This run uses the IHP SG13G2 PDK with a modified .lib file. The gates' delay, capacitance and power values were changed, so the results differ from those of the original IHP SG13G2. The other PDK files (.lef, .gds, wire RC) are unchanged.

**config.mk**
```make
export PLATFORM = ihp-sg13g2
export DESIGN_NAME = mos6502_alu
export DESIGN_NICKNAME = d
export VERILOG_FILES = /design/src/rtl/mos6502_alu.sv
export SDC_FILE = /design/constraint.sdc
export NUM_CORES = 1
export LEC_CHECK = 0
export BUFFER_PORTS_ARGS = -buffer_cell sg13g2_buf_2
export CORE_AREA = 17 17 80 83
export CTS_BUF_LIST = sg13g2_buf_8
export DETAILED_ROUTE_END_ITERATION = 16
export DIE_AREA = 0 0 97 100
export HOLD_SLACK_MARGIN = 0.02
export LIB_FILES = /design/modified/sg13g2_stdcell_typ_1p20V_25C.lib
export PLACE_DENSITY = 0.75
export SLEW_MARGIN = 20
export SYNTH_ARGS = -nofsm -noshare
export SYNTH_HDL_FRONTEND = slang
export SYNTH_SLANG_ARGS = --single-unit
```
**constraint.sdc**
```tcl
create_clock -name clk -period 1.9 [get_ports clk]
set_clock_uncertainty 0.15 [all_clocks]
set_input_delay 0.19 -clock clk [delete_from_list [all_inputs] [get_ports clk]]
set_output_delay 0.19 -clock clk [all_outputs]
set_load 0.005 [all_outputs]
```
**src/rtl/mos6502_alu.sv**
```systemverilog
`default_nettype none
// ============================================================================
//  Module      : mos6502_alu
//  Description : 8-bit ALU for a MOS 6502 core. Performs binary add-with-carry,
//                rotate-right-through-carry, AND, OR and XOR. Result byte,
//                carry and overflow are registered (1-cycle latency).
//  Ports       : clk            - system clock, rising-edge active
//                reset          - asynchronous reset, active-high
//                alu_control    - operation select (ADD/AND/OR/XOR/SR)
//                alu_AI         - operand A (sole operand for SR)
//                alu_BI         - operand B (ignored for SR)
//                alu_carry_in   - carry input (C flag)
//                alu_Y          - registered result byte
//                alu_carry_out  - registered carry result
//                alu_overflow   - registered signed overflow (V)
//  Revision    : 1.0 - initial release
// ============================================================================
module mos6502_alu (
    input  logic       clk,
    input  logic       reset,
    input  logic [2:0] alu_control,
    input  logic [7:0] alu_AI,
    input  logic [7:0] alu_BI,
    input  logic       alu_carry_in,
    output logic [7:0] alu_Y,
    output logic       alu_carry_out,
    output logic       alu_overflow
);

    // Operation codes shared with the rest of the core.
    localparam logic [2:0] OP_ADD = 3'd0;
    localparam logic [2:0] OP_AND = 3'd1;
    localparam logic [2:0] OP_OR  = 3'd2;
    localparam logic [2:0] OP_XOR = 3'd3;
    localparam logic [2:0] OP_SR  = 3'd4;

    logic [8:0] w_sum9;
    logic [7:0] y_d;
    logic       carry_d;
    logic       overflow_d;
    logic [7:0] y_q;
    logic       carry_q;
    logic       overflow_q;

    // Binary add only; decimal mode is not supported by this unit.
    assign w_sum9 = {1'b0, alu_AI} + {1'b0, alu_BI} + {8'b0, alu_carry_in};

    always_comb begin
        y_d        = 8'h00;
        carry_d    = 1'b0;
        overflow_d = 1'b0;
        case (alu_control)
            OP_ADD: begin
                y_d        = w_sum9[7:0];
                carry_d    = w_sum9[8];
                // Signed overflow: operands share a sign that the result lacks.
                overflow_d = (alu_AI[7] == alu_BI[7]) && (w_sum9[7] != alu_AI[7]);
            end
            OP_AND: y_d = alu_AI & alu_BI;
            OP_OR:  y_d = alu_AI | alu_BI;
            OP_XOR: y_d = alu_AI ^ alu_BI;
            OP_SR: begin
                // Rotate right through carry: C enters bit 7, bit 0 exits to C.
                y_d     = {alu_carry_in, alu_AI[7:1]};
                carry_d = alu_AI[0];
            end
            default: ; // reserved codes yield all-zero outputs
        endcase
    end

    always_ff @(posedge clk or posedge reset) begin
        if (reset) begin
            y_q        <= 8'h00;
            carry_q    <= 1'b0;
            overflow_q <= 1'b0;
        end else begin
            y_q        <= y_d;
            carry_q    <= carry_d;
            overflow_q <= overflow_d;
        end
    end

    assign alu_Y         = y_q;
    assign alu_carry_out = carry_q;
    assign alu_overflow  = overflow_q;

endmodule
`default_nettype wire

```
**ihp-sg13g2_excerpts/config.mk**
```make
# Some lines of ihp-sg13g2/config.mk
# A value set with ?= is a default, which the design's own settings replace.
export DONT_USE_CELLS += \
sg13g2_lgcp_1 \
sg13g2_sighold \
sg13g2_slgcp_1 \
sg13g2_dfrbp_2
export CORE_MARGIN ?= 17.5
export PLACE_DENSITY ?= 0.65
export MIN_ROUTING_LAYER    ?= Metal2
export MAX_ROUTING_LAYER    ?= Metal5
```
**ihp-sg13g2_excerpts/tech.lef**
```lef
# Some lines of ihp-sg13g2/lef/sg13g2_tech.lef
LAYER Metal1
  TYPE ROUTING ;
  DIRECTION HORIZONTAL ;
  PITCH 0.42 ;
  WIDTH 0.16 ;
END Metal1
LAYER Metal2
  TYPE ROUTING ;
  DIRECTION VERTICAL ;
  PITCH 0.48 ;
  WIDTH 0.20 ;
END Metal2
LAYER Metal3
  TYPE ROUTING ;
  DIRECTION HORIZONTAL ;
  PITCH 0.42 ;
  WIDTH 0.20 ;
END Metal3
LAYER Metal4
  TYPE ROUTING ;
  DIRECTION VERTICAL ;
  PITCH 0.48 ;
  WIDTH 0.20 ;
END Metal4
LAYER Metal5
  TYPE ROUTING ;
  DIRECTION HORIZONTAL ;
  PITCH 0.42 ;
  WIDTH 0.20 ;
END Metal5
# Some lines of ihp-sg13g2/lef/sg13g2_stdcell.lef
SITE CoreSite
  CLASS CORE ;
  SIZE 0.48 BY 3.78 ;
END CoreSite
```
**ihp-sg13g2_excerpts/setRC.tcl**
```tcl
# Some lines of ihp-sg13g2/setRC.tcl
# kohm/um and pF/um, for estimates until the routed wires are extracted.
set_layer_rc -layer Metal2 -resistance 2.53519E-03 -capacitance 1.69121E-04
set_layer_rc -layer Metal3 -resistance 1.54329E-03 -capacitance 1.82832E-04
set_layer_rc -layer Metal4 -resistance 6.31424E-04 -capacitance 1.66454E-04
set_layer_rc -layer Metal5 -resistance 6.84051E-04 -capacitance 8.57431E-05
set_wire_rc -signal -resistance 2.07259E-03 -capacitance 1.73072E-04
set_wire_rc -clock -resistance 2.48603E-03 -capacitance 1.44812E-04
```
**ihp-sg13g2_excerpts/modified/cells.lib**
```liberty
/* Modified .lib (not the original IHP SG13G2 values) */
/* An excerpt, not the whole library; the values are the modified ones that the flow read. Cells:
   for some kinds of gate, the type with the most instances after synthesis of the first run. Some
   cells of the worst setup path after synthesis of the first run are included. Some of that path's
   arcs have their delay table, with only the index points near the path's slews and loads. Where
   several tables fit an arc's edges, the slowest sets its delay; tables that set no delay on this
   path are left out. Further tables are examples, with their first few index points only. Other
   cells, attributes and tables are omitted. */
/* /design/modified/sg13g2_stdcell_typ_1p20V_25C.lib (modified) */
library (sg13g2_stdcell_typ_1p20V_25C) {
  delay_model : table_lookup;
  capacitive_load_unit (1,pf);
  leakage_power_unit : "1pW";
  time_unit : "1ns";
  voltage_unit : "1V";
  nom_voltage : 1.2;
  power_lut_template (POWER_7x7ds1) {
    variable_1 : input_transition_time;
    variable_2 : total_output_net_capacitance;
  }
  lu_table_template (TIMING_DELAY_7x7ds1) {
    variable_1 : input_net_transition;
    variable_2 : total_output_net_capacitance;
  }
  power_lut_template (passive_POWER_7x1ds1) {
    variable_1 : input_transition_time;
  }
  cell (sg13g2_a21oi_1) {
    area : 9.072;
    cell_leakage_power : 67.5414;
    pin (Y) {
      direction : "output";
      function : "!((A1*A2)+B1)";
      internal_power () {
        related_pin : "B1";
        rise_power (POWER_7x7ds1) {
          index_1 ("0.0186, 0.0966, 0.174");
          index_2 ("0.001, 0.0234, 0.039");
          values ( \
            "0.00233707, 0.00280336, 0.00276035", \
            "0.00227512, 0.00254401, 0.00259406", \
            "0.0024356, 0.00246423, 0.00252624" \
          );
        }
      }
    }
    pin (A1) {
      direction : "input";
      capacitance : 0.00421949;
    }
    pin (A2) {
      direction : "input";
      capacitance : 0.00426929;
    }
    pin (B1) {
      direction : "input";
      capacitance : 0.00402961;
    }
  }
  cell (sg13g2_a221oi_1) {
    area : 14.5152;
    pin (Y) {
      direction : "output";
      function : "!((A1*A2)+(B1*B2)+C1)";
      timing () {
        related_pin : "B2";
        timing_sense : negative_unate;
        timing_type : combinational;
        when : "(A1 * !A2 * B1 * !C1)";
        cell_rise (TIMING_DELAY_7x7ds1) {
          index_1 ("0.0186, 0.0966");
          index_2 ("0.001, 0.0234, 0.039");
          values ( \
            "0.0944557, 0.270072, 0.390855", \
            "0.119915, 0.297079, 0.418155" \
          );
        }
      }
    }
    pin (A1) {
      direction : "input";
      capacitance : 0.00415317;
    }
    pin (A2) {
      direction : "input";
      capacitance : 0.00420346;
    }
    pin (B1) {
      direction : "input";
      capacitance : 0.00409434;
    }
    pin (B2) {
      direction : "input";
      capacitance : 0.00422883;
    }
    pin (C1) {
      direction : "input";
      capacitance : 0.00399826;
    }
  }
  cell (sg13g2_a22oi_1) {
    area : 10.8486;
    pin (Y) {
      direction : "output";
      function : "!((A1*A2)+(B1*B2))";
      timing () {
        related_pin : "B1";
        timing_sense : negative_unate;
        timing_type : combinational;
        when : "(A1 * !A2)";
        cell_rise (TIMING_DELAY_7x7ds1) {
          index_1 ("0.0186, 0.0966");
          index_2 ("0.001, 0.0234");
          values ( \
            "0.0501707, 0.166571", \
            "0.0770824, 0.1982" \
          );
        }
      }
    }
    pin (A1) {
      direction : "input";
      capacitance : 0.00434505;
    }
    pin (A2) {
      direction : "input";
      capacitance : 0.00433397;
    }
    pin (B1) {
      direction : "input";
      capacitance : 0.00425302;
    }
    pin (B2) {
      direction : "input";
      capacitance : 0.00422155;
    }
  }
  cell (sg13g2_and2_1) {
    area : 9.072;
    cell_leakage_power : 121.097;
    pin (X) {
      direction : "output";
      function : "(A*B)";
      timing () {
        related_pin : "A";
        timing_sense : positive_unate;
        timing_type : combinational;
        cell_rise (TIMING_DELAY_7x7ds1) {
          index_1 ("0.0186, 0.0966, 0.174");
          index_2 ("0.001, 0.0234");
          values ( \
            "0.08022, 0.163449", \
            "0.11917, 0.203576", \
            "0.144729, 0.230136" \
          );
        }
      }
    }
    pin (A) {
      direction : "input";
      capacitance : 0.00310192;
    }
    pin (B) {
      direction : "input";
      capacitance : 0.00309407;
    }
  }
  cell (sg13g2_buf_1) {
    area : 7.2576;
    cell_leakage_power : 120.246;
    pin (X) {
      direction : "output";
      function : "A";
    }
    pin (A) {
      direction : "input";
      capacitance : 0.00294241;
    }
  }
  cell (sg13g2_buf_4) {
    area : 14.5152;
    pin (X) {
      direction : "output";
      function : "A";
      timing () {
        related_pin : "A";
        timing_sense : positive_unate;
        timing_type : combinational;
        cell_fall (TIMING_DELAY_7x7ds1) {
          index_1 ("0.0186, 0.0966");
          index_2 ("0.001, 0.0936, 0.156");
          values ( \
            "0.0743091, 0.150709, 0.19285", \
            "0.118816, 0.196415, 0.238744" \
          );
        }
      }
    }
    pin (A) {
      direction : "input";
      capacitance : 0.00481279;
    }
  }
  cell (sg13g2_dfrbpq_1) {
    area : 48.9888;
    cell_leakage_power : 321.625;
    pin (Q) {
      direction : "output";
      function : "IQ";
      timing () {
        related_pin : "CLK";
        timing_sense : non_unate;
        timing_type : rising_edge;
        cell_rise (TIMING_DELAY_7x7ds1) {
          index_1 ("0.0186, 0.0966");
          index_2 ("0.001, 0.0234, 0.039");
          values ( \
            "0.175069, 0.248143, 0.296657", \
            "0.217149, 0.290866, 0.33951" \
          );
        }
      }
    }
    pin (CLK) {
      direction : "input";
      capacitance : 0.0026035;
      internal_power () {
        rise_power (passive_POWER_7x1ds1) {
          index_1 ("0.0186, 0.0966");
          values ( \
            "0.0181168, 0.0174832" \
          );
        }
      }
    }
    pin (D) {
      direction : "input";
      capacitance : 0.00133444;
    }
    pin (RESET_B) {
      direction : "input";
      capacitance : 0.00478146;
    }
    ff (IQ,IQN) {
      clear : "RESET_B'";
      clocked_on : "CLK";
      next_state : "D";
    }
  }
  cell (sg13g2_inv_1) {
    area : 5.4432;
    cell_leakage_power : 70.5636;
    pin (Y) {
      direction : "output";
      function : "!(A)";
      timing () {
        related_pin : "A";
        timing_sense : negative_unate;
        timing_type : combinational;
        cell_rise (TIMING_DELAY_7x7ds1) {
          index_1 ("0.0186, 0.0966");
          index_2 ("0.001, 0.0234");
          values ( \
            "0.0197421, 0.081501", \
            "0.0382401, 0.122284" \
          );
        }
      }
    }
    pin (A) {
      direction : "input";
      capacitance : 0.00306817;
    }
  }
  cell (sg13g2_mux2_1) {
    area : 18.144;
    cell_leakage_power : 187.218;
    pin (X) {
      direction : "output";
      function : "(!S*A0)+(S*A1)";
    }
    pin (A0) {
      direction : "input";
      capacitance : 0.00294738;
    }
    pin (A1) {
      direction : "input";
      capacitance : 0.00305769;
    }
    pin (S) {
      direction : "input";
      capacitance : 0.00535333;
    }
  }
  cell (sg13g2_mux2_2) {
    area : 19.9584;
    pin (X) {
      direction : "output";
      function : "(!S*A0)+(S*A1)";
      timing () {
        related_pin : "S";
        timing_sense : negative_unate;
        timing_type : combinational;
        when : "(A0 * !A1)";
        cell_fall (TIMING_DELAY_7x7ds1) {
          index_1 ("0.174, 0.3294");
          index_2 ("0.001, 0.0468");
          values ( \
            "0.158822, 0.217024", \
            "0.181497, 0.239667" \
          );
        }
      }
    }
    pin (A0) {
      direction : "input";
      capacitance : 0.0029384;
    }
    pin (A1) {
      direction : "input";
      capacitance : 0.00304779;
    }
    pin (S) {
      direction : "input";
      capacitance : 0.00534471;
    }
  }
  cell (sg13g2_nand2_1) {
    area : 7.2576;
    cell_leakage_power : 85.3079;
    pin (Y) {
      direction : "output";
      function : "!(A*B)";
      timing () {
        related_pin : "A";
        timing_sense : negative_unate;
        timing_type : combinational;
        cell_rise (TIMING_DELAY_7x7ds1) {
          index_1 ("0.0186, 0.0966, 0.174");
          index_2 ("0.001, 0.0234, 0.039");
          values ( \
            "0.0174929, 0.0668824, 0.100174", \
            "0.0336533, 0.099725, 0.134204", \
            "0.0417181, 0.125747, 0.164344" \
          );
        }
      }
    }
    pin (A) {
      direction : "input";
      capacitance : 0.00337654;
    }
    pin (B) {
      direction : "input";
      capacitance : 0.0034844;
    }
  }
  cell (sg13g2_nor2_1) {
    area : 7.2576;
    cell_leakage_power : 86.2404;
    pin (Y) {
      direction : "output";
      function : "!(A+B)";
      timing () {
        related_pin : "A";
        timing_sense : negative_unate;
        timing_type : combinational;
        cell_rise (TIMING_DELAY_7x7ds1) {
          index_1 ("0.0186, 0.0966, 0.174");
          index_2 ("0.001, 0.0234, 0.039");
          values ( \
            "0.0444648, 0.183292, 0.278458", \
            "0.0695472, 0.216282, 0.311768", \
            "0.0831761, 0.245068, 0.341772" \
          );
        }
      }
    }
    pin (A) {
      direction : "input";
      capacitance : 0.00377044;
    }
    pin (B) {
      direction : "input";
      capacitance : 0.00361963;
    }
  }
  cell (sg13g2_o21ai_1) {
    area : 9.072;
    cell_leakage_power : 83.5824;
    pin (Y) {
      direction : "output";
      function : "!((A1+A2)*B1)";
      timing () {
        related_pin : "A2";
        timing_sense : negative_unate;
        timing_type : combinational;
        cell_rise (TIMING_DELAY_7x7ds1) {
          index_1 ("0.0186, 0.0966");
          index_2 ("0.001, 0.0234, 0.039");
          values ( \
            "0.046787, 0.173091, 0.258989", \
            "0.0703179, 0.201594, 0.287773" \
          );
        }
        cell_fall (TIMING_DELAY_7x7ds1) {
          index_1 ("0.0186, 0.0966, 0.174");
          index_2 ("0.001, 0.0234");
          values ( \
            "0.0314579, 0.106938", \
            "0.0500525, 0.134993", \
            "0.060217, 0.158122" \
          );
        }
      }
      internal_power () {
        related_pin : "B1";
        rise_power (POWER_7x7ds1) {
          index_1 ("0.0186, 0.0966");
          index_2 ("0.001, 0.0234, 0.039");
          values ( \
            "0.00210589, 0.0027445, 0.00273502", \
            "0.00191518, 0.002451, 0.00249946" \
          );
        }
      }
    }
    pin (A1) {
      direction : "input";
      capacitance : 0.0043493;
    }
    pin (A2) {
      direction : "input";
      capacitance : 0.00430937;
    }
    pin (B1) {
      direction : "input";
      capacitance : 0.00414042;
    }
  }
  cell (sg13g2_or2_1) {
    area : 9.072;
    cell_leakage_power : 117.193;
    pin (X) {
      direction : "output";
      function : "(A+B)";
    }
    pin (A) {
      direction : "input";
      capacitance : 0.00338219;
    }
    pin (B) {
      direction : "input";
      capacitance : 0.00314705;
    }
  }
  cell (sg13g2_or4_1) {
    area : 14.5152;
    pin (X) {
      direction : "output";
      function : "(A+B+C+D)";
      timing () {
        related_pin : "B";
        timing_sense : positive_unate;
        timing_type : combinational;
        cell_fall (TIMING_DELAY_7x7ds1) {
          index_1 ("0.0186, 0.0966, 0.174");
          index_2 ("0.001, 0.0234, 0.039");
          values ( \
            "0.210337, 0.311179, 0.359014", \
            "0.241107, 0.342132, 0.390176", \
            "0.264082, 0.365814, 0.414132" \
          );
        }
      }
    }
    pin (A) {
      direction : "input";
      capacitance : 0.00354535;
    }
    pin (B) {
      direction : "input";
      capacitance : 0.0034211;
    }
    pin (C) {
      direction : "input";
      capacitance : 0.00337621;
    }
    pin (D) {
      direction : "input";
      capacitance : 0.00326374;
    }
  }
  cell (sg13g2_xnor2_1) {
    area : 14.5152;
    cell_leakage_power : 198.662;
    pin (Y) {
      direction : "output";
      function : "!(A^B)";
      timing () {
        related_pin : "A";
        timing_sense : non_unate;
        timing_type : combinational;
        cell_rise (TIMING_DELAY_7x7ds1) {
          index_1 ("0.0186, 0.0966, 0.174");
          index_2 ("0.001, 0.0234");
          values ( \
            "0.0478686, 0.164045", \
            "0.0721053, 0.192353", \
            "0.0871615, 0.216803" \
          );
        }
      }
    }
    pin (A) {
      direction : "input";
      capacitance : 0.00674615;
    }
    pin (B) {
      direction : "input";
      capacitance : 0.00610597;
    }
  }
}
```
(results with the modified .lib)
# Cells and area after synthesis of the first run, for the excerpt's cell types
# synth_cell_usage
cell_type	count	area_um2
a21oi_1	24	217.7
o21ai_1	17	154.2
nor2_1	14	101.6
nand2_1	12	87.1
dfrbpq_1	10	489.9
xnor2_1	8	116.1
and2_1	8	72.6
mux2_1	6	108.9
inv_1	6	32.7
a22oi_1	5	54.2
buf_1	5	36.3
or2_1	4	36.3
a221oi_1	3	43.5
or4_1	3	43.5
mux2_2	2	39.9
buf_4	1	14.5
other types (11)	36	406.4
total	164	2055.5

# Worst setup path after synthesis of the first run, arc by arc
# OpenSTA, ideal clock, no wires.
# synth_path_start
path_kind	input to register
input_arrival_ns	0.1900
# synth_path_arcs
cell_type	arc	edge_in_out	in_slew_ns	load_pF	cell_delay_ns	out_arrival_ns
buf_4	A -> X	fall -> fall	0.0000	0.0381	0.0942	0.2842
a22oi_1	B1 -> Y	fall -> rise	0.0510	0.0083	0.0997	0.3839
o21ai_1	A2 -> Y	rise -> fall	0.0983	0.0034	0.0593	0.4432
or4_1	B -> X	fall -> fall	0.0376	0.0041	0.2320	0.6752
a221oi_1	B2 -> Y	fall -> rise	0.0531	0.0245	0.2903	0.9654
mux2_2	S -> X	rise -> fall	0.3248	0.0041	0.1847	1.1502
o21ai_1	A2 -> Y	fall -> rise	0.0289	0.0013	0.0517	1.2019
# synth_capture
t_arrival_ns	1.2019
required_time_ns	1.6093
slack_ns	0.4074

(results with the modified .lib)
==> run metrics, run 1 <==
htree depth 1; vias per inst 6.245; DR WL Metal4 138 microns; Period Utilization, post-route 84.90%; CP Data Arrival Time 1.48 ns; CTS Buf Count 3; Die Span X 97 microns; unrepaired setup endpoints after global routing false; Resized cells post-CTS 0; Final ANT Viol Nets 0; Well Taps 0; sequential share of power 55.1%; largest net degree at the start of global routing 9; Critical Path Sink Type register; DRC violation count after routing 0; 1st-pass router iterations 4; DIE HEIGHT 100 microns; leak pwr 0.08531 uW; first-pass GRT wire length 7228 microns; # Post-CTS Setup Buffers 0; Overflow after GRT 0; HP Class input pin to register; MaxCap Viol Count 0; GR Util All Layers 6.597%; Slew Limit Fails 0; worst path required time 1.77 ns; io pins 32; ys flop type dfrbpq_1; CP Launch Type input pin; Avg Inst Size Synth 12.53 sq um; fin worst setup slack 0.2869 ns; Routed Metal3 length 1787 microns; Slew HR 84.08%; post-synthesis cell count 164; vias in the first global route 1244; WS Path Type input pin to register; Pwr Density 378.2 nW/um^2; routed len/inst 21.54 microns; final worst path period need 1.613 ns; Seq cells post-synth 10; clock power share 22.2%; Post-CTS Hold Buffers 0; P_int 763.2 uW; sequential share of the synthesized area 23.83%; worst slack, placed 0.1457 ns; area grow syn2layout 18.89%; post-synthesis cell area 2056 sq um; Placer Congestion 0.4852; slew at the pin closest to its max-slew limit 0.3992 ns; CTS Buffer Depth 2; Syn. warnings 1; Max Fclk 0.6199 GHz; Finished Cell Area 2444 sq um; Clock Root Buffer buf_8; outcome complete, no violations; Comb pwr share 22.7%; final net count 228; Initial DRC Count 104; initial antenna violation count 0; final hold violations 0; initial core utilization 54.47%; number of antenna diodes 0; dpl cell area 2373 sq um; full die area 9700 sq um; standard-cell row count 16; Reg clk slew, reported paths 0.03 ns; Core ar. 3774 sq um; vias after detailed routing 1274; WL Metal2 2469 microns; Post-Route Setup TNS 0 ns; Routed WL 4395 microns; Setup violations, final 0; Sw Ratio 17.41%; Port Buffer Count 31; Worst VDD drop 0.001804 V; clock sink count 10; share of cells above drive strength 1 18.63%; TritonCTS clock tree done; HPWL Detailed 3646 microns; Cell variety after synth 27; NetSw 160.9 uW; syn_nets 186; max-fanout violation count 0; crit-path max FO 8
==> layout by cell type (no fill, tap or decap), types with 7 or more instances in the layout <==
cell type / instances
o21ai_1: 17
a21oi_1: 24
a21o_1: 7
buf_2: 31
nand2_1: 12
buf_1: 12
dfrbpq_1: 10
xnor2_1: 8
nor2_1: 14
and2_1: 8
==> through the flow <==
step	utilization, %	hold WS (ns)	instances	total power [uW]
final	64.76	0.1543	204	924.2
after global routing	64.76	0.1683	204	959.0
after detailed placement	62.88	0.3002	201	722.3
after global placement	62.88	0.2978	201	717.6
after CTS	64.76	0.1542	204	925.8
after floorplan	-	0.1574	164	641.0
==> cells by family (layout without fill, tap and decap cells) <==
group	Yosys count	after routing	synth area share [%]
compound gates	56	56	27.18
flops	10	10	23.83
xor+xnor	12	12	8.474
simple gates	66	66	29.22
buf+inv	12	52	4.060
mux	8	8	7.238
==> sequential cells by signal, summed over array words and instances (netlist names) <==
signal and flops:
alu_Y 8, alu_overflow 1, alu_carry_out 1
==> cell usage after synthesis, types with 5 or more instances <==
master,instances,area share (%)
inv_1,6,1.6
a21oi_1,24,11
xnor2_1,8,5.6
nand2_1,12,4.2
nand3_1,6,2.6
o21ai_1,17,7.5
buf_1,5,1.8
dfrbpq_1,10,24
mux2_1,6,5.3
a21o_1,7,4.3
and2_1,8,3.5
a22oi_1,5,2.6
nor2_1,14,4.9
==> layout make-up <==
| class | count | area [sq um] |
|---|---|---|
| fillers | 213 | 1330 |
| inverters | 6 | 32.66 |
| multi-input cells | 142 | 1482 |
| clock buffers | 3 | 70.76 |
| flip-flops and latches | 10 | 489.9 |
| repair buffers | 43 | 368.3 |
==> per-layer routing <==
metal   vias to the layer above  global-route usage (%)  share of wire [%]
Metal5                        -                       0                  0
Metal4                        0                       0                3.1
Metal3                       37                   9.229                 41
Metal2                      555                   18.59                 56
Metal1                      682                       -                  -
==> power by group through the flow <==
stage	clock network [uW]	registers [uW]	logic (uW)
6_report	205	509	210
5_1_grt	218	510	231
4_1_cts	207	509	210
3_5_place_dp	0	513	209
3_3_place_gp	0	513	205
2_1_floorplan	0	513	128
==> final timing paths <==
check | endpoint | cells after the start | slack, ns | start
worst max-delay path | alu_Y[6] | 7 | 0.29 | alu_AI[2]
worst min-delay path | alu_Y[0] | 2 | 0.15 | alu_AI[1]
max in group asynchronous | alu_Y[0] | 3 | 1.15 | reset
min in group asynchronous | alu_Y[6] | 2 | 0.19 | reset
==> worst max-delay path, cell delays in order <==
cell and delay (ns):
buf_2 0.13, or2_2 0.23, and4_1 0.13, or4_1 0.19
a221oi_1 0.35, xnor2_1 0.16, a21o_1 0.11
Note: power is estimated with default switching activity, not from simulation.
==> run 2: changes to the inputs <==
- clock period: 1.9 -> 1.6 ns (I/O delays scaled with it)
(results with the modified .lib)
==> run 2 against run 1 <==
Net effect:
- final area rose by 2.7%
- core utilization rose by 1.8 points
- critical path depth rose by 1
- sequential share of layout area fell by 0.54 points
- setup slack got worse by 0.12 ns
- hold slack got worse by 0.038 ns
- sequential power rose by 19%
- sequential cell count did not move
==> run metrics, run 2 (synthesis gave the netlist of run 1 again) <==
Final ANT Viol Nets 0 (unchanged); Port Buffer Count 31 (unchanged); Worst Hold Endpoint alu_Y[4]; Largest register FFs 8 (unchanged); Period Utilization, post-route 89.45%; CTS Buffer Depth 2 (unchanged); share of cells above drive strength 1 18.31% (-0.32 points); Multi-input gate area 1482 sq um (unchanged); final net count 237 (+3.9%); NetSw 195.0 uW (+21%); hold path start alu_AI[5]; Initial DRC Count 85 (-18%); Finished Cell Area 2511 sq um (+2.7%); Routed Metal3 length 1852 microns (+3.6%); outcome complete, no violations; Routed WL 4633 microns (+5.4%); Hold Path Cell Cnt 3 (+1); Pwr Density 441.0 nW/um^2 (+17%); initial core utilization 54.47% (unchanged); Max Fclk 0.6987 GHz; vias after detailed routing 1313 (+3.1%); initial antenna violation count 0 (unchanged); # Post-CTS Setup Buffers 0 (unchanged); TritonCTS clock tree done; io pins 32 (unchanged); Sw Ratio 17.61% (+0.20 points); final worst path period need 1.431 ns; leak pwr 0.08290 uW (-2.8%); P_int 912.3 uW (+20%); Critical Path Sink Type register; Well Taps 0 (unchanged); DIE HEIGHT 100 microns (unchanged); Resized cells post-CTS 0 (unchanged); first-pass GRT wire length 7603 microns (+5.2%); WHS 0.1165 ns (-0.03775 ns); crit-path max FO 7 (-1); Reg clk slew, reported paths 0.03 ns (about the same); Worst VDD drop 0.0009872 V (-45%); worst path required time 1.46 ns (-0.31 ns); WL Metal2 2647 microns (+7.2%); CTS Buf Count 3 (unchanged); CP Data Arrival Time 1.29 ns (-0.19 ns); final hold violations 0 (unchanged); Slew HR 85.06% (+0.97 points); max-fanout violation count 0 (unchanged); DR WL Metal4 133 microns (-3.6%); largest net degree at the start of global routing 9 (unchanged); area grow syn2layout 22.15%; htree depth 1 (unchanged); number of antenna diodes 0 (unchanged); Slew Limit Fails 0 (unchanged); HP Class input pin to register; routed len/inst 21.75 microns (+0.96%); slew at the pin closest to its max-slew limit 0.3747 ns (-0.02445 ns); HPWL Detailed 3890 microns (+6.7%); full die area 9700 sq um (unchanged); clock sink count 10 (unchanged); 1st-pass router iterations 4 (unchanged); Die Span X 97 microns (unchanged); unrepaired setup endpoints after global routing false; Setup violations, final 0 (unchanged); MaxCap Viol Count 0 (unchanged); Post-Route Setup TNS 0 ns (unchanged); Core ar. 3774 sq um (unchanged); CP Launch Type input pin; GR Util All Layers 6.998% (+0.40 points); standard-cell row count 16 (unchanged); Clock Root Buffer buf_8; vias in the first global route 1279 (+2.8%); WS Path Type input pin to register; sequential share of power 54.6% (-0.5 points); vias per inst 6.164 (-1.3%); Power, Total 1107 uW (+20%); most frequent cells in the layout buf_2 (32), a21oi_1 (24), buf_1 (20); Comb pwr share 23.4% (+0.7 points); DRC violation count after routing 0 (unchanged); Post-CTS Hold Buffers 0 (unchanged); most common cell after layout, fill and taps aside buf_2; Placer Congestion 0.4921 (+1.4%); clock power share 22.0% (-0.2 points); dpl cell area 2440 sq um (+2.8%); Overflow after GRT 0 (unchanged); Fillers 211 (-0.94%); Reg area 489.9 sq um (unchanged)
[run 2: worst max-delay path by stage]
stage               endpoint  slack (ns)  cells past startpoint      start
floorplan           alu_Y[7]        0.14                      7  alu_AI[3]
global placement    alu_Y[7]        0.04                      8  alu_AI[0]
detailed placement  alu_Y[7]        0.02                      8  alu_AI[0]
CTS                 alu_Y[7]        0.17                      8  alu_AI[0]
global route        alu_Y[7]        0.09                      8  alu_AI[0]
finish              alu_Y[7]        0.17                      8  alu_AI[0]
[run 2: power by group through the flow]
stage | Clock (uW) | Combinational [uW] | Sequential (uW)
after global routing | 259 | 282 | 605
final | 243 | 260 | 605
after global placement | 0 | 251 | 609
after floorplan | 0 | 151 | 610
after detailed placement | 0 | 259 | 609
after CTS | 246 | 259 | 605
[run 2: layer usage]
metal | global-route usage, % | part of all wire, %
Metal4 | 0.2664 | 2.9
Metal5 | 0 | 0
Metal2 | 20.56 | 57
Metal3 | 9.001 | 40
[run 2: metrics by stage]
step | worst slack, ns | utilization (%) | std cells
after detailed placement | 0.01568 | 64.66 | 210
final | 0.1689 | 66.54 | 213
after global routing | 0.09327 | 66.54 | 213
after floorplan | 0.1374 | - | 164
after global placement | 0.04013 | 64.66 | 210
after CTS | 0.1730 | 66.54 | 213
[run 2: area by class of cell]
type                    instances  area share (%)
inverters                       6           1.301
flip-flops and latches         10           19.51
multi-input cells             142           59.03
clock buffers                   3           2.818
repair buffers                 52           17.34
[run 2: critical path, stage by stage]
cell and delay [ns]:
buf_2 0.12, or2_2 0.19, and4_1 0.12, or4_1 0.19
a221oi_1 0.14, buf_2 0.17, mux2_2 0.14, o21ai_1 0.05
==> run 3: changes to the inputs <==
- MAX_ROUTING_LAYER: unset -> Metal4
- PLACE_DENSITY: 0.75 -> 0.88
(results with the modified .lib)
==> run 3 against run 2 <==
Net effect:
- hold slack improved by 0.011 ns
- setup slack lost 0.015 ns
- count of clock-buffer cells in the layout did not move
- global-route usage is 2.8 points higher
- power increased by 0.22%
- clock power is essentially flat
- sequential cell count stayed put
- final cell count stayed put
- non-clock buffer count unchanged
- critical path type unchanged
- largest cell class unchanged
==> run metrics, run 3 (synthesis gave the netlist of run 1 again) <==
Critical Path Slowest Stage Cell or4_1; clock sink count 10 (unchanged); Slew Limit Fails 0 (unchanged); Finished Cell Area 2513 sq um (about the same); Placer Congestion 0.6365 (+29%); Core ar. 3774 sq um (unchanged); Resized cells post-CTS 0 (unchanged); dpl cell area 2442 sq um (about the same); CTS Buf Count 3 (unchanged); non-filler cells, final 213 (unchanged); slowest stage delay, CP 0.20 ns (about the same); Reg clk slew, reported paths 0.03 ns (about the same); final hold violations 0 (unchanged); slew at the pin closest to its max-slew limit 0.3553 ns (-0.01938 ns); MaxCap Viol Count 0 (unchanged); routed len/inst 20.97 microns (-3.6%); Worst VDD drop 0.001032 V (+4.6%); Initial DRC Count 79 (-7.1%); clock power share 22.1% (about the same); CP Launch Type input pin; area grow syn2layout 22.24% (about the same); DIE HEIGHT 100 microns (unchanged); Comb pwr share 23.4% (about the same); Crit path top cell by count buf_2; Pwr Density 441.7 nW/um^2 (+0.15%); Port Buffer Count 31 (unchanged); most common cell after layout, fill and taps aside buf_2; Routed WL 4466 microns (-3.6%); first-pass GRT wire length 7617 microns (+0.18%); Critical Path Sink Type register; 1st-pass router iterations 4 (unchanged); WHS 0.1271 ns (+0.01054 ns); Overflow after GRT 0 (unchanged); GR Util All Layers 9.801% (+2.8 points); initial core utilization 54.47% (unchanged); vias per inst 6.380 (+3.5%); CTS Buffer Depth 2 (unchanged); max-fanout violation count 0 (unchanged); htree depth 1 (unchanged); crit path cell chain buf_2 > or2_2 > and4_1 > or4_1 > a221oi_1 > buf_2 > mux2_2 > o21ai_1; CP Data Arrival Time 1.31 ns (+0.02 ns); HP Class input pin to register; final worst path period need 1.447 ns (+0.01541 ns); leak pwr 0.08192 uW (-1.2%); Clock Root Buffer buf_8; Setup violations, final 0 (unchanged); WS Path Type input pin to register; io pins 32 (unchanged); Max Fclk 0.6913 GHz (-1.1%); Well Taps 0 (unchanged); outcome complete, no violations; Final ANT Viol Nets 0 (unchanged); sequential share of power 54.5% (about the same); share of cells above drive strength 1 18.78% (+0.47 points); number of antenna diodes 0 (unchanged); TritonCTS clock tree done; DRC violation count after routing 0 (unchanged); P_int 912.7 uW (about the same); Post-Route Setup TNS 0 ns (unchanged); Largest register FFs 8 (unchanged); unrepaired setup endpoints after global routing false; Final Util 66.59% (about the same); full die area 9700 sq um (unchanged); vias after detailed routing 1359 (+3.5%); Slew HR 85.83% (+0.77 points); Period Utilization, post-route 90.41% (+0.96 points); worst path required time 1.46 ns (about the same); Die Span X 97 microns (unchanged); vias in the first global route 1317 (+3.0%); Sw Ratio 17.75% (+0.14 points); final net count 237 (unchanged); initial antenna violation count 0 (unchanged); standard-cell row count 16 (unchanged); # Post-CTS Setup Buffers 0 (unchanged); Post-CTS Hold Buffers 0 (unchanged); Cells after DPL 210 (unchanged); NetSw 197.0 uW (+1.0%); crit-path max FO 6 (-1); most frequent cells in the layout buf_2 (33), a21oi_1 (24), buf_1 (19); largest net degree at the start of global routing 9 (unchanged); HPWL Detailed 3773 microns (-3.0%)
## run 3: cell count changes in the layout (fill, tap and decap cells not counted)
cell,change
buf_1,-1
buf_2,+1
## run 3: critical path: cells and delay by family
kind / cells / cell delay, ns
muxes: 1 / 0.15
buffers and inverters: 2 / 0.28
and+or+nand+nor: 3 / 0.52
AOI/OAI and AO/OA: 2 / 0.20
## run 3: power groups by stage
stage	Combinational [uW]	Sequential (uW)	Clock, uW
after floorplan	151	610	0
after detailed placement	258	609	0
final	260	605	245
after global placement	248	609	0
after CTS	258	605	249
after global routing	285	606	254
## run 3: worst paths after layout
check,from,end,slack (ns),cells past startpoint
hold / removal,alu_AI[5],alu_Y[4],0.13,3
setup / recovery,alu_BI[0],alu_Y[7],0.15,8
min in group asynchronous,reset,alu_overflow,0.14,2
max in group asynchronous,reset,alu_Y[2],0.88,3
## run 3: layer usage
layer	global-route usage, %	vias up	wire length (microns)
Metal4	0.1598	0	234
Metal2	20.88	606	2440
Metal3	8.773	57	1790
Metal1	-	696	-
Metal5	-	-	0
## run 3: per-stage QoR
step	power (uW)	worst slack (ns)
2_1_floorplan	761.2	0.1374
3_3_place_gp	857.1	0.04856
3_5_place_dp	866.8	0.01588
4_1_cts	1112	0.1749
5_1_grt	1145	0.1083
6_report	1110	0.1534
## run 3: cell type report
| type | count | area [sq um] |
|---|---|---|
| Multi-Input combinational cell | 142 | 1482 |
| Fill cell | 211 | 1261 |
| Sequential cell | 10 | 489.9 |
| Timing Repair Buffer | 52 | 437.3 |
| Clock buffer | 3 | 70.76 |
| Inverter | 6 | 32.66 |
